<file path="config.mk">
export PLATFORM = asap7
export DESIGN_NAME = vector_line_draw
export DESIGN_NICKNAME = d
export VERILOG_FILES = /design/src/rtl/vector_pkg.sv /design/src/rtl/vector_line_draw.sv
export SDC_FILE = /design/constraint.sdc
export NUM_CORES = 1
export LEC_CHECK = 0
export ABC_AREA = 1
export ABC_CLOCK_PERIOD_IN_PS = 862
export BUFFER_PORTS_ARGS = -buffer_cell BUFx4_ASAP7_75t_R
export CAP_MARGIN = 20
export CORE_MARGIN = 2
export CORE_UTILIZATION = 35
export CORNER = BC
export DETAILED_ROUTE_END_ITERATION = 8
export PLACE_DENSITY = 0.6
export SYNTH_ARGS = -nofsm -noshare
export SYNTH_HDL_FRONTEND = slang
export SYNTH_SLANG_ARGS = --single-unit
</file>
<file path="constraint.sdc">
# times in ps, capacitances in fF
create_clock -name clk -period 862 [get_ports clk]
set_input_delay 172.4 -clock clk [delete_from_list [all_inputs] [get_ports clk]]
set_output_delay 172.4 -clock clk [all_outputs]
set_load 1 [all_outputs]
</file>
<file path="src/rtl/vector_pkg.sv">
// ---------------------------------------------------------------------------
// vector_pkg
//   Shared types and sizing helpers for the vector display line path.
//
//   line_state_t : FSM states of the line generator (IDLE, SETUP, STEP).
//   ERR_GUARD_BITS / err_width(): the Bresenham error terms (dx, dy, err, e2)
//     need two bits beyond the coordinate width. One bit holds the sign. The
//     other bit covers the doubled error at full-scale extents.
//   DWELL_W      : width of the per-point dwell counter. STEP_CYCLES is at
//     most 255, so 8 bits are enough.
// ---------------------------------------------------------------------------
package vector_pkg;

  typedef enum logic [1:0] {
    IDLE  = 2'd0,
    SETUP = 2'd1,
    STEP  = 2'd2
  } line_state_t;

  localparam int ERR_GUARD_BITS = 2;
  localparam int DWELL_W        = 8;

  // Signed width of the error terms for a given coordinate width.
  function automatic int err_width(input int out_w);
    return out_w + ERR_GUARD_BITS;
  endfunction

endpackage

</file>
<file path="src/rtl/vector_line_draw.sv">
// ---------------------------------------------------------------------------
// vector_line_draw
//   Bresenham line generator that responds to the vector list manager's
//   go/busy handshake. On an accepted go, the block latches the start and end
//   points. It then spends one SETUP cycle deriving the error terms and
//   showing the start point. After that it steps one point at a time, and
//   each point is held on the DAC for STEP_CYCLES clocks. Busy stays high
//   until the last point has finished its dwell. A zero-length line gives a
//   single point that dwells for STEP_CYCLES clocks.
//
// Parameters
//   OUT_WIDTH    : coordinate / DAC code width (unsigned)
//   STEP_CYCLES  : clocks each point is held, 1..255
//
// Ports
//   clk                  : system clock, rising edge
//   rst_n                : asynchronous active-low reset
//   go                   : start request, sampled only while idle
//   stax, stay           : line start point
//   endx, endy           : line end point
//   busy                 : high from the cycle after go is accepted until
//                          the line completes
//   dac_x, dac_y         : current beam position; hold the last end point
//                          while idle
//   point_strobe         : one-cycle pulse on every DAC load
//
// All outputs are registered.
// ---------------------------------------------------------------------------
module vector_line_draw
  import vector_pkg::*;
#(
  parameter int OUT_WIDTH   = 8,
  parameter int STEP_CYCLES = 1
) (
  input  logic                 clk,
  input  logic                 rst_n,
  input  logic                 go,
  input  logic [OUT_WIDTH-1:0] stax,
  input  logic [OUT_WIDTH-1:0] stay,
  input  logic [OUT_WIDTH-1:0] endx,
  input  logic [OUT_WIDTH-1:0] endy,
  output logic                 busy,
  output logic [OUT_WIDTH-1:0] dac_x,
  output logic [OUT_WIDTH-1:0] dac_y,
  output logic                 point_strobe
);

  localparam int ERR_W = err_width(OUT_WIDTH);
  localparam logic [DWELL_W-1:0] DWELL_RELOAD = DWELL_W'(STEP_CYCLES - 1);

  // Registers
  line_state_t                r_state;
  logic [OUT_WIDTH-1:0]       r_stax;
  logic [OUT_WIDTH-1:0]       r_stay;
  logic [OUT_WIDTH-1:0]       r_endx;
  logic [OUT_WIDTH-1:0]       r_endy;
  logic signed [ERR_W-1:0]    r_dx;
  logic signed [ERR_W-1:0]    r_dy;
  logic signed [ERR_W-1:0]    r_err;
  logic                       r_sx_neg;
  logic                       r_sy_neg;
  logic [DWELL_W-1:0]         r_cnt;

  // SETUP-time geometry
  logic signed [ERR_W-1:0]    w_ddx;
  logic signed [ERR_W-1:0]    w_ddy;
  logic signed [ERR_W-1:0]    w_dx;
  logic signed [ERR_W-1:0]    w_dy;

  // STEP-time Bresenham update
  logic signed [ERR_W-1:0]    w_e2;
  logic                       w_step_x;
  logic                       w_step_y;
  logic signed [ERR_W-1:0]    w_err_next;
  logic [OUT_WIDTH-1:0]       w_next_x;
  logic [OUT_WIDTH-1:0]       w_next_y;
  logic                       w_at_end;

  always_comb begin
    // The coordinates are zero-extended into the wider signed domain, so the
    // differences stay exact across the full unsigned range.
    w_ddx = $signed({{ERR_GUARD_BITS{1'b0}}, r_endx})
          - $signed({{ERR_GUARD_BITS{1'b0}}, r_stax});
    w_ddy = $signed({{ERR_GUARD_BITS{1'b0}}, r_endy})
          - $signed({{ERR_GUARD_BITS{1'b0}}, r_stay});
    w_dx  = (w_ddx < 0) ? -w_ddx : w_ddx;
    // dy is held as a negative magnitude. This matches the textbook form,
    // where err = dx + dy.
    w_dy  = (w_ddy < 0) ? w_ddy : -w_ddy;
  end

  always_comb begin
    // err always lies within [dy, dx], so doubling it cannot overflow ERR_W.
    w_e2       = r_err <<< 1;
    w_step_x   = (w_e2 >= r_dy);
    w_step_y   = (w_e2 <= r_dx);
    // Both increments are taken from the old err value.
    w_err_next = r_err;
    if (w_step_x) w_err_next = w_err_next + r_dy;
    if (w_step_y) w_err_next = w_err_next + r_dx;

    w_next_x = dac_x;
    if (w_step_x) w_next_x = r_sx_neg ? (dac_x - OUT_WIDTH'(1)) : (dac_x + OUT_WIDTH'(1));
    w_next_y = dac_y;
    if (w_step_y) w_next_y = r_sy_neg ? (dac_y - OUT_WIDTH'(1)) : (dac_y + OUT_WIDTH'(1));

    w_at_end = (dac_x == r_endx) && (dac_y == r_endy);
  end

  always_ff @(posedge clk or negedge rst_n) begin
    if (!rst_n) begin
      r_state      <= IDLE;
      r_stax       <= '0;
      r_stay       <= '0;
      r_endx       <= '0;
      r_endy       <= '0;
      r_dx         <= '0;
      r_dy         <= '0;
      r_err        <= '0;
      r_sx_neg     <= 1'b0;
      r_sy_neg     <= 1'b0;
      r_cnt        <= '0;
      busy         <= 1'b0;
      dac_x        <= '0;
      dac_y        <= '0;
      point_strobe <= 1'b0;
    end else begin
      point_strobe <= 1'b0;
      case (r_state)
        IDLE: begin
          if (go) begin
            r_stax  <= stax;
            r_stay  <= stay;
            r_endx  <= endx;
            r_endy  <= endy;
            busy    <= 1'b1;
            r_state <= SETUP;
          end
        end

        SETUP: begin
          r_dx         <= w_dx;
          r_dy         <= w_dy;
          r_sx_neg     <= (w_ddx < 0);
          r_sy_neg     <= (w_ddy < 0);
          r_err        <= w_dx + w_dy;
          dac_x        <= r_stax;
          dac_y        <= r_stay;
          point_strobe <= 1'b1;
          r_cnt        <= DWELL_RELOAD;
          r_state      <= STEP;
        end

        STEP: begin
          if (r_cnt != '0) begin
            r_cnt <= r_cnt - DWELL_W'(1);
          end else if (w_at_end) begin
            // The last point has finished its dwell.
            busy    <= 1'b0;
            r_state <= IDLE;
          end else begin
            r_err        <= w_err_next;
            dac_x        <= w_next_x;
            dac_y        <= w_next_y;
            point_strobe <= 1'b1;
            r_cnt        <= DWELL_RELOAD;
          end
        end

        default: r_state <= IDLE;
      endcase
    end
  end

endmodule

</file>
==> results.cfg, run 1 <==
[cells_and_area]
nFillCells = 1671
most-common-layout-cells = NOR2x1 (166), INVx1 (127), AO21x1 (110)
most_frequent_standard_cell_in_the_layout_excluding_fill_and_tap_cells = NOR2x1
area_delta_synth_final_pct = 10.2
layout_nets = 1087
postLayoutCoreUtil = 0.392
antennaDiodeCount = 0
final_cell_area_excluding_filler_cells_um2 = 126
drive_gt1_frac = 0.218

[floorplanning]
core_area_um2 = 320
floorplan.initialDensity = 0.356
die_span_y_um = 22.1
floorplan.die_area_um2 = 486
rows = 66
die_w_um = 22.1
number_of_i_o_pins = 53

[worst_setup_path]
critical_path.slowest_cell = INVx1
slowest_delay_ps = 116
critical_path.top_delay_family = buffers and inverters
start_kind = register
cp_cell_sequence = INVx1 > NOR2x1 > INVx1 > AO21x1 > NAND2x1 > INVx1 > OA21x2 > NOR2x1 > AO21x1
timing.critical_path.arrival_ps = 581
critical_path_buf_inv_count = 3
most_used_cell_along_the_critical_path = INVx1
required_time_of_the_worst_setup_path_ps = 899
worst-path-max-fanout = 31
endpoint_kind = register
worst-setup-path-type = reg2reg

[sta]
rsz0062_at_grt = no
timing.hold.ws_ps = 38.5
final-hold-violation-count = 0
tns_ps = 0
report.final.slew_viol_count = 0
timing.final.crit_period_ps = 544
timing.fmax_mhz = 1840
post-route-period-util = 0.631
maxSlewHeadroom = 0.271
fin_worst_skew_ps = 3.77
finalSetupViolations = 0
timing_worst_slew_pin_value_ps = 233

[hold_path]
min-delay-path-class = reg2reg

[place]
post_dp_area_um2 = 124
dp.final_hpwl_um = 1760
placement.io_buffers = 52
place_congestion = 0.554

[drt]
route.antenna.remaining_nets = 0
remaining_drc_errors = 0
detailroute.wirelength.m3_um = 1060
via_count = 7370
length_of_the_first_detailed_routing_pass_in_iterations = 4
avgRoutedWirePerCell_um = 1.85
m2_length_um = 925
drt_iter0_drc = 159
drt-vias-per-instance = 6.29
totalWireLength_um = 2170
m4RoutedLength_um = 152

[global_route]
grt_use_total = 0.0553
grt_start_max_net_pins = 89
via_count_of_the_first_global_routing_pass = 6962
grt_pass1_wl_um = 3500
globalRoute.totalOverflow = 0

[cts]
inserted_clock_buffers = 9
cts.sink_count = 88
clock-root-buffer = BUFx4
cts_max_level = 3
clockBufferDepth = 2
cts_hold_buf = 0
tritoncts = built
clk_pin_slew_worst_paths_ps = 22
cts-resized-gates = 0
worstSkewPairLatency_ps = 50
post-cts-setup-buffers = 0

[synthesis]
seq_area_frac_synth = 0.292
postSynthAreaPerCell_um2 = 0.124
synth_area_um2 = 114
ys_seq_elements = 88
synthesis.yosys.warnings = 1
synth_cells = 918
synth.distinct_cells = 38

[run_status]
run_status = completed

[job]
maxCapViolations = 0
[layer usage]
layer / global-route usage / vias up / share of wire
M3: 0.111 / 234 / 0.49
M5: 0.0107 / 0 / 0.014
M4: 0.0160 / 34 / 0.070
M2: 0.131 / 4122 / 0.43
M6: 0 / 0 / 0
M7: 0 / - / 0
M1: - / 2980 / -
[synth_stat cells, drive strengths merged]
cell,n,area share
OA211,1,0.0010
AOI21,42,0.043
AO21,110,0.084
OR3,2,0.0015
OR2,2,0.0015
AOI22,4,0.0051
XNOR2,39,0.056
AND3,11,0.0084
FA,18,0.032
AND2,27,0.021
DFFASRHQN,88,0.29
MAJ,8,0.0092
NOR2,174,0.14
NOR3,3,0.0042
AND4,4,0.0036
OA22,1,0.0013
NAND3,10,0.014
TIEHI,1,0.00038
OAI21,52,0.053
AO32,2,0.0020
AO22,2,0.0023
INV,137,0.054
NAND2,81,0.067
OA21,21,0.019
OAI22,1,0.0013
BUF,36,0.028
XOR2,39,0.055
AND5,1,0.0010
AO221,1,0.0013
[per-stage QoR]
step | std cells | setup WS [ps]
global placement | 1154 | 331
CTS | 1171 | 321
finish | 1171 | 318
detailed placement | 1155 | 322
global route | 1171 | 292
floorplan | 1005 | 487
[final timing paths]
| kind | from | slack [ps] | cells after the start | end |
|---|---|---|---|---|
| setup / recovery | r_state[0]$_DFFE_PN0P_ | 318 | 9 | dac_x[7]$_DFFE_PN0P_ |
| hold / removal | busy$_DFFE_PN0P_ | 39 | 1 | busy$_DFFE_PN0P_ |
| setup reg to reg | r_state[0]$_DFFE_PN0P_ | 318 | 9 | dac_x[7]$_DFFE_PN0P_ |
| hold reg to reg | busy$_DFFE_PN0P_ | 39 | 1 | busy$_DFFE_PN0P_ |
| max in group asynchronous | rst_n | 659 | 1 | r_sy_neg$_DFFE_PN0P_ |
| min in group asynchronous | rst_n | 146 | 1 | r_endx[5]$_DFFE_PN0P_ |
[sequential cells by signal (all words and copies together), names as in the netlist]
register	flops
busy	1
dac_x	8
dac_y	8
point_strobe	1
r_cnt	8
r_dx	8
r_dy	9
r_endx	8
r_endy	8
r_err	9
r_state	2
r_stax	8
r_stay	8
r_sx_neg	1
r_sy_neg	1
[cell families after synthesis]
| group | count (synthesis) | synth area share |
|---|---|---|
| and+or+nand+nor | 315 | 0.259 |
| DFF | 88 | 0.292 |
| xor gates and xnor gates | 78 | 0.111 |
| AOI/OAI and AO/OA | 237 | 0.214 |
| adders and majority gates | 26 | 0.0414 |
| buffers and inverters | 173 | 0.0821 |
| other | 1 | 0.000383 |
[area by class of cell]
type | instances | area, µm² | share of cell area
Sequential cell | 88 | 33.4 | 0.265
Clock buffer | 10 | 0.991 | 0.00789
Multi-Input combinational cell | 656 | 71.3 | 0.567
Tap cell | 132 | 3.85 | 0.0306
Timing Repair Buffer | 54 | 5.63 | 0.0448
Tie cell | 88 | 3.85 | 0.0306
Clock inverter | 6 | 0.539 | 0.00429
Inverter | 137 | 6.17 | 0.0491
Power of run 1 is left out: the tool's default activity adds up to more than one toggle a clock period on the data nets, which glitch-free logic cannot reach.
==> run 2, diff against run 1 <==
Settings changed: ABC_CLOCK_PERIOD_IN_PS 862 to 460, PLACE_DENSITY 0.6 to 0.62.
Clock period 862 ps to 460 ps, I/O delays scaled along.
==> run 2 against run 1 <==
Net effect: setup slack got worse by 260 ps; core utilization increased by 0.27 points; clock-buffer cell count increased by 4; sequential share of layout area decreased by 0.18 points; hold slack got worse by 0.076 ps; fmax increased by 37%; die area unchanged; clock skew increased by 0.11 ps; flip-flop and latch count unchanged; critical endpoint is now r_err[7]$_DFFE_PN0P_; largest cell class unchanged; highest routed layer unchanged.
==> results.cfg, run 2 (synthesis gave the netlist of run 1 again) <==
[hold_path]
min-delay-path-class = reg2reg
worst_hold_path.num_cells = 1

[sta]
fin_worst_skew_ps = 3.88
final-hold-violation-count = 0
timing_worst_slew_pin_value_ps = 238
tns_ps = 0
report.final.slew_viol_count = 0
rsz0062_at_grt = no
timing.fmax_mhz = 2510
timing.final.crit_period_ps = 398
post-route-period-util = 0.865
finalSetupViolations = 0
maxSlewHeadroom = 0.257

[floorplanning]
number_of_i_o_pins = 53
core_area_um2 = 320
die_w_um = 22.1
rows = 66
floorplan.die_area_um2 = 486
floorplan.initialDensity = 0.356
die_span_y_um = 22.1

[drt]
avgRoutedWirePerCell_um = 1.87
drt_iter0_drc = 226
m2_length_um = 914
drt-vias-per-instance = 6.38
remaining_drc_errors = 0
route.antenna.remaining_nets = 0
detailroute.wirelength.m3_um = 1110
via_count = 7508
totalWireLength_um = 2200
length_of_the_first_detailed_routing_pass_in_iterations = 4
m4RoutedLength_um = 150

[worst_setup_path]
most_used_cell_along_the_critical_path = AOI21x1
critical_path_buf_inv_count = 4
worst-setup-path-type = reg2reg
timing.critical_path.arrival_ps = 434
critical_path.slowest_cell = DFFASRHQNx1
timing.critical_path.depth = 21
worst-path-max-fanout = 9
required_time_of_the_worst_setup_path_ps = 496
start_kind = register
timing.reg2reg.worst_path_depth = 21
cp_cell_sequence = INVx1 > NOR2x1 > NOR2x1 > OAI21x1 > FAx1 > INVx1 > NAND3x1 > NAND2x2 > NOR2x1 > XNOR2x2 > FAx1 > INVx1 > FAx1 > INVx1 > OAI21x1 > AOI21x1 > NAND2x1 > AOI21x1 > AOI21x1 > AOI21x1 > AOI21x1
slowest_delay_ps = 55
critical_path.top_delay_family = simple AND/OR/NAND/NOR gates
endpoint_kind = register

[cts]
clockBufferDepth = 2
clk_pin_slew_worst_paths_ps = 20
cts-resized-gates = 0
tritoncts = built
worstSkewPairLatency_ps = 50
cts_max_level = 3
clock-root-buffer = BUFx4
inserted_clock_buffers = 9
cts_hold_buf = 0
cts.sink_count = 88
post-cts-setup-buffers = 0

[global_route]
grt_use_total = 0.0557
grt_pass1_wl_um = 3520
via_count_of_the_first_global_routing_pass = 6997
globalRoute.totalOverflow = 0
grt_start_max_net_pins = 89

[cells_and_area]
most_frequent_standard_cell_in_the_layout_excluding_fill_and_tap_cells = NOR2x1
antennaDiodeCount = 0
area_delta_synth_final_pct = 11.0
nFillCells = 1655
drive_gt1_frac = 0.222
most-common-layout-cells = NOR2x1 (166), INVx1 (127), AO21x1 (110)
top_regs = r_dy x9, r_err x9
postLayoutCoreUtil = 0.395
layout_nets = 1092

[place]
place_congestion = 0.551
dp.final_hpwl_um = 1780
placement.io_buffers = 52

[run_status]
run_status = completed

[job]
maxCapViolations = 0
run 2: cell count changes in the layout (fill, tap and decap cells not counted):
cell    previous run  this run
INVx3              4         2
INVx5              3         1
BUFx3              1         7
BUFx12             1         4
run 2: worst reg2reg max path: cells and delay by family, from the launching register on:
| kind | cells | stage delay [ps] |
|---|---|---|
| xor gates and xnor gates | 1 | 29 |
| and+or+nand+nor | 6 | 94 |
| adders and majority gates | 3 | 64 |
| buffers and inverters | 4 | 67 |
| AOI/OAI and AO/OA | 7 | 76 |
| DFF | 1 | 55 |
run 2: final cells by class:
cell class	count	area [µm²]	share of cell area
clock buffers	14	1.92	0.0152
repair buffers	59	5.92	0.0468
tie cells	88	3.85	0.0304
flip-flops and latches	88	33.4	0.264
well taps	132	3.85	0.0304
multi-input cells	656	71.3	0.563
inverters	137	6.17	0.0487
clock inverters	2	0.190	0.00150
run 2: metrics by stage:
step                      instances  hold slack, ps  cell area, µm²  worst slack (ps)
after floorplan                1005            36.9             118              85.2
after global placement         1160            38.5             124              71.3
after detailed placement       1160            38.9             124              66.0
after CTS                      1176            39.1             127              61.7
after global routing           1176            39.9             127              45.0
final                          1176            38.4             127              61.9
run 2: path summary, 6_finish.rpt:
| kind | slack, ps | start | end |
|---|---|---|---|
| max | 62 | r_stax[1]$_DFFE_PN0P_ | r_err[7]$_DFFE_PN0P_ |
| min reg2reg | 38 | busy$_DFFE_PN0P_ | busy$_DFFE_PN0P_ |
| min | 38 | busy$_DFFE_PN0P_ | busy$_DFFE_PN0P_ |
| max in group asynchronous | 338 | rst_n | dac_y[2]$_DFFE_PN0P_ |
| max reg2reg | 62 | r_stax[1]$_DFFE_PN0P_ | r_err[7]$_DFFE_PN0P_ |
| min in group asynchronous | 60 | rst_n | r_endx[4]$_DFFE_PN0P_ |
run 2: per-layer routing:
metal / vias up / part of all wire / GRT usage
M1: 2987 / - / -
M2: 4219 / 0.41 / 0.127
M3: 271 / 0.50 / 0.115
M4: 31 / 0.068 / 0.0168
M5: 0 / 0.015 / 0.0105
M6: 0 / 0 / 0
M7: - / 0 / 0
Power of run 2 is left out for the same reason.
==> run 3, diff against run 2 <==
Settings changed: ABC_CLOCK_PERIOD_IN_PS 460 to 390, GPL_TIMING_DRIVEN set to 0, PLACE_DENSITY 0.62 to 0.6, RECOVER_POWER set to 100.
Clock period 460 ps to 390 ps, I/O delays scaled along.
==> run 3 against run 2 <==
Net effect: flip-flop and latch count unchanged; die area stayed put; first-iteration DRC count fell by 40%; final area up 3.9%; via count up 4.1%; cell count grew 5.3%; global-route usage rose by 0.45 points; register-to-register slack got worse by 49 ps; wire length up 8.1%.
==> results.cfg, run 3 (synthesis gave the netlist of run 1 again) <==
[sta]
final.setup.worst_slack_ps = 12.7
rsz0062_at_grt = yes
report.final.slew_viol_count = 0
finalSetupViolations = 0
timing.fmax_mhz = 2650
fin_worst_skew_ps = 4.94
post-route-period-util = 0.967
final-hold-violation-count = 0
timing.hold.ws_ps = 40.7
maxSlewHeadroom = 0.0434
timing_worst_slew_pin_value_ps = 306
timing.final.crit_period_ps = 377

[worst_setup_path]
timing.rr.start = r_endx[2]$_DFFE_PN0P_
endpoint_kind = register
worst-path-max-fanout = 5
timing.critical_path.arrival_ps = 415
reg2reg_slack_ps = 13
critical_path.slowest_cell = DFFASRHQNx1
worst-setup-path-type = reg2reg
start_kind = register
timing.rr.end = r_err[7]$_DFFE_PN0P_
timing.reg2reg.worst_path_depth = 21
slowest_delay_ps = 58
required_time_of_the_worst_setup_path_ps = 427
cp_cell_sequence = NAND2x1 > NAND2x1 > OAI21x1 > FAx1 > INVx1 > NAND3x1 > NAND2x2 > BUFx3 > INVx2 > NAND2x1 > XNOR2x2 > INVx2 > FAx1 > INVx1 > OAI21x1 > AOI21x1 > NAND2x1 > AOI21x1 > OR2x2 > AOI21x1 > AOI21x1

[drt]
length_of_the_first_detailed_routing_pass_in_iterations = 4
remaining_drc_errors = 0
via_count = 7818
avgRoutedWirePerCell_um = 1.92
drt_iter0_drc = 135
totalWireLength_um = 2380
route.antenna.remaining_nets = 0
drt-vias-per-instance = 6.32

[global_route]
globalRoute.totalOverflow = 0
via_count_of_the_first_global_routing_pass = 7357
grt_start_max_net_pins = 89
grt_use_total = 0.0602
grt_pass1_wl_um = 3770

[cells_and_area]
most_frequent_standard_cell_in_the_layout_excluding_fill_and_tap_cells = NOR2x1
top_regs = r_dy x9, r_err x9
postLayoutCoreUtil = 0.411
area_delta_synth_final_pct = 15.3
final_cell_area_excluding_filler_cells_um2 = 132
drive_gt1_frac = 0.265
multi_input_comb_area_um2 = 71.3
most-common-layout-cells = NOR2x1 (166), INVx1 (127), AO21x1 (110)
layout_nets = 1154
antennaDiodeCount = 0
nFillCells = 1728
seqCellArea_um2 = 33.4

[hold_path]
worst_hold_path.num_cells = 1
worst_hold_path.endpoint = busy$_DFFE_PN0P_
min-delay-start = busy$_DFFE_PN0P_
min-delay-path-class = reg2reg

[floorplanning]
number_of_i_o_pins = 53
core_area_um2 = 320
floorplan.die_area_um2 = 486
die_span_y_um = 22.1
die_w_um = 22.1
rows = 66
floorplan.initialDensity = 0.356

[cts]
cts.sink_count = 88
clockBufferDepth = 2
worstSkewPairLatency_ps = 51
cts-resized-gates = 0
tritoncts = built
inserted_clock_buffers = 9
clock-root-buffer = BUFx4
cts_max_level = 3
clk_pin_slew_worst_paths_ps = 22

[job]
maxCapViolations = 0

[place]
placement.io_buffers = 52
place_congestion = 0.568
dp.final_hpwl_um = 1910
post-place-ws_ps = -16.3
post_dp_area_um2 = 127

[run_status]
run_status = completed
## run 3: per-layer routing
metal | GRT usage | vias up | routed length, µm
M1 | - | 3111 | -
M2 | 0.140 | 4413 | 999
M3 | 0.126 | 257 | 1200
M4 | 0.0141 | 37 | 151
M5 | 0.0105 | 0 | 31
M6 | 0 | 0 | 0
M7 | 0 | - | 0
## run 3: worst max-delay path by stage
stage                                 to  slack [ps]  depth (start not counted)             startpoint
floorplan           r_err[7]$_DFFE_PN0P_          15                         21  r_stax[1]$_DFFE_PN0P_
global placement    r_err[7]$_DFFE_PN0P_         -15                         21  r_stax[1]$_DFFE_PN0P_
detailed placement  r_err[7]$_DFFE_PN0P_         -16                         21  r_stax[1]$_DFFE_PN0P_
CTS                 r_err[7]$_DFFE_PN0P_           2                         21  r_stay[0]$_DFFE_PN0P_
global route        r_err[7]$_DFFE_PN0P_          -2                         19  r_stay[0]$_DFFE_PN0P_
finish              r_err[7]$_DFFE_PN0P_          13                         21  r_endx[2]$_DFFE_PN0P_
## run 3: layout make-up
class | count | area share
flip-flops and latches | 88 | 0.254
inverters | 137 | 0.0469
well taps | 132 | 0.0293
multi-input cells | 656 | 0.542
clock buffers | 12 | 0.0102
repair buffers | 85 | 0.0621
clock inverters | 4 | 0.00255
tie cells | 88 | 0.0293
plain buffers | 36 | 0.0243
## run 3: critical path: cells and delay by family (launching register included)
family                     cells  cell delay (ps)
DFF                            1               58
adders and majority gates      2               35
xor gates and xnor gates       1               28
AOI/OAI and AO/OA              6               74
buffers and inverters          5               69
and+or+nand+nor                7               97
## run 3: timing repair
action,CTS,global route
setup buffers,20,13
pin swaps,2,7
endpoints found under the setup margin,5,4
hold buffers,0,0
## run 3: stage by stage
step,TNS (ps),instances
finish,0,1238
global route,-2.07,1238
CTS,0,1225
detailed placement,-50.1,1189
global placement,-50.0,1189
floorplan,0,1005
Power of run 3 is left out for the same reason.
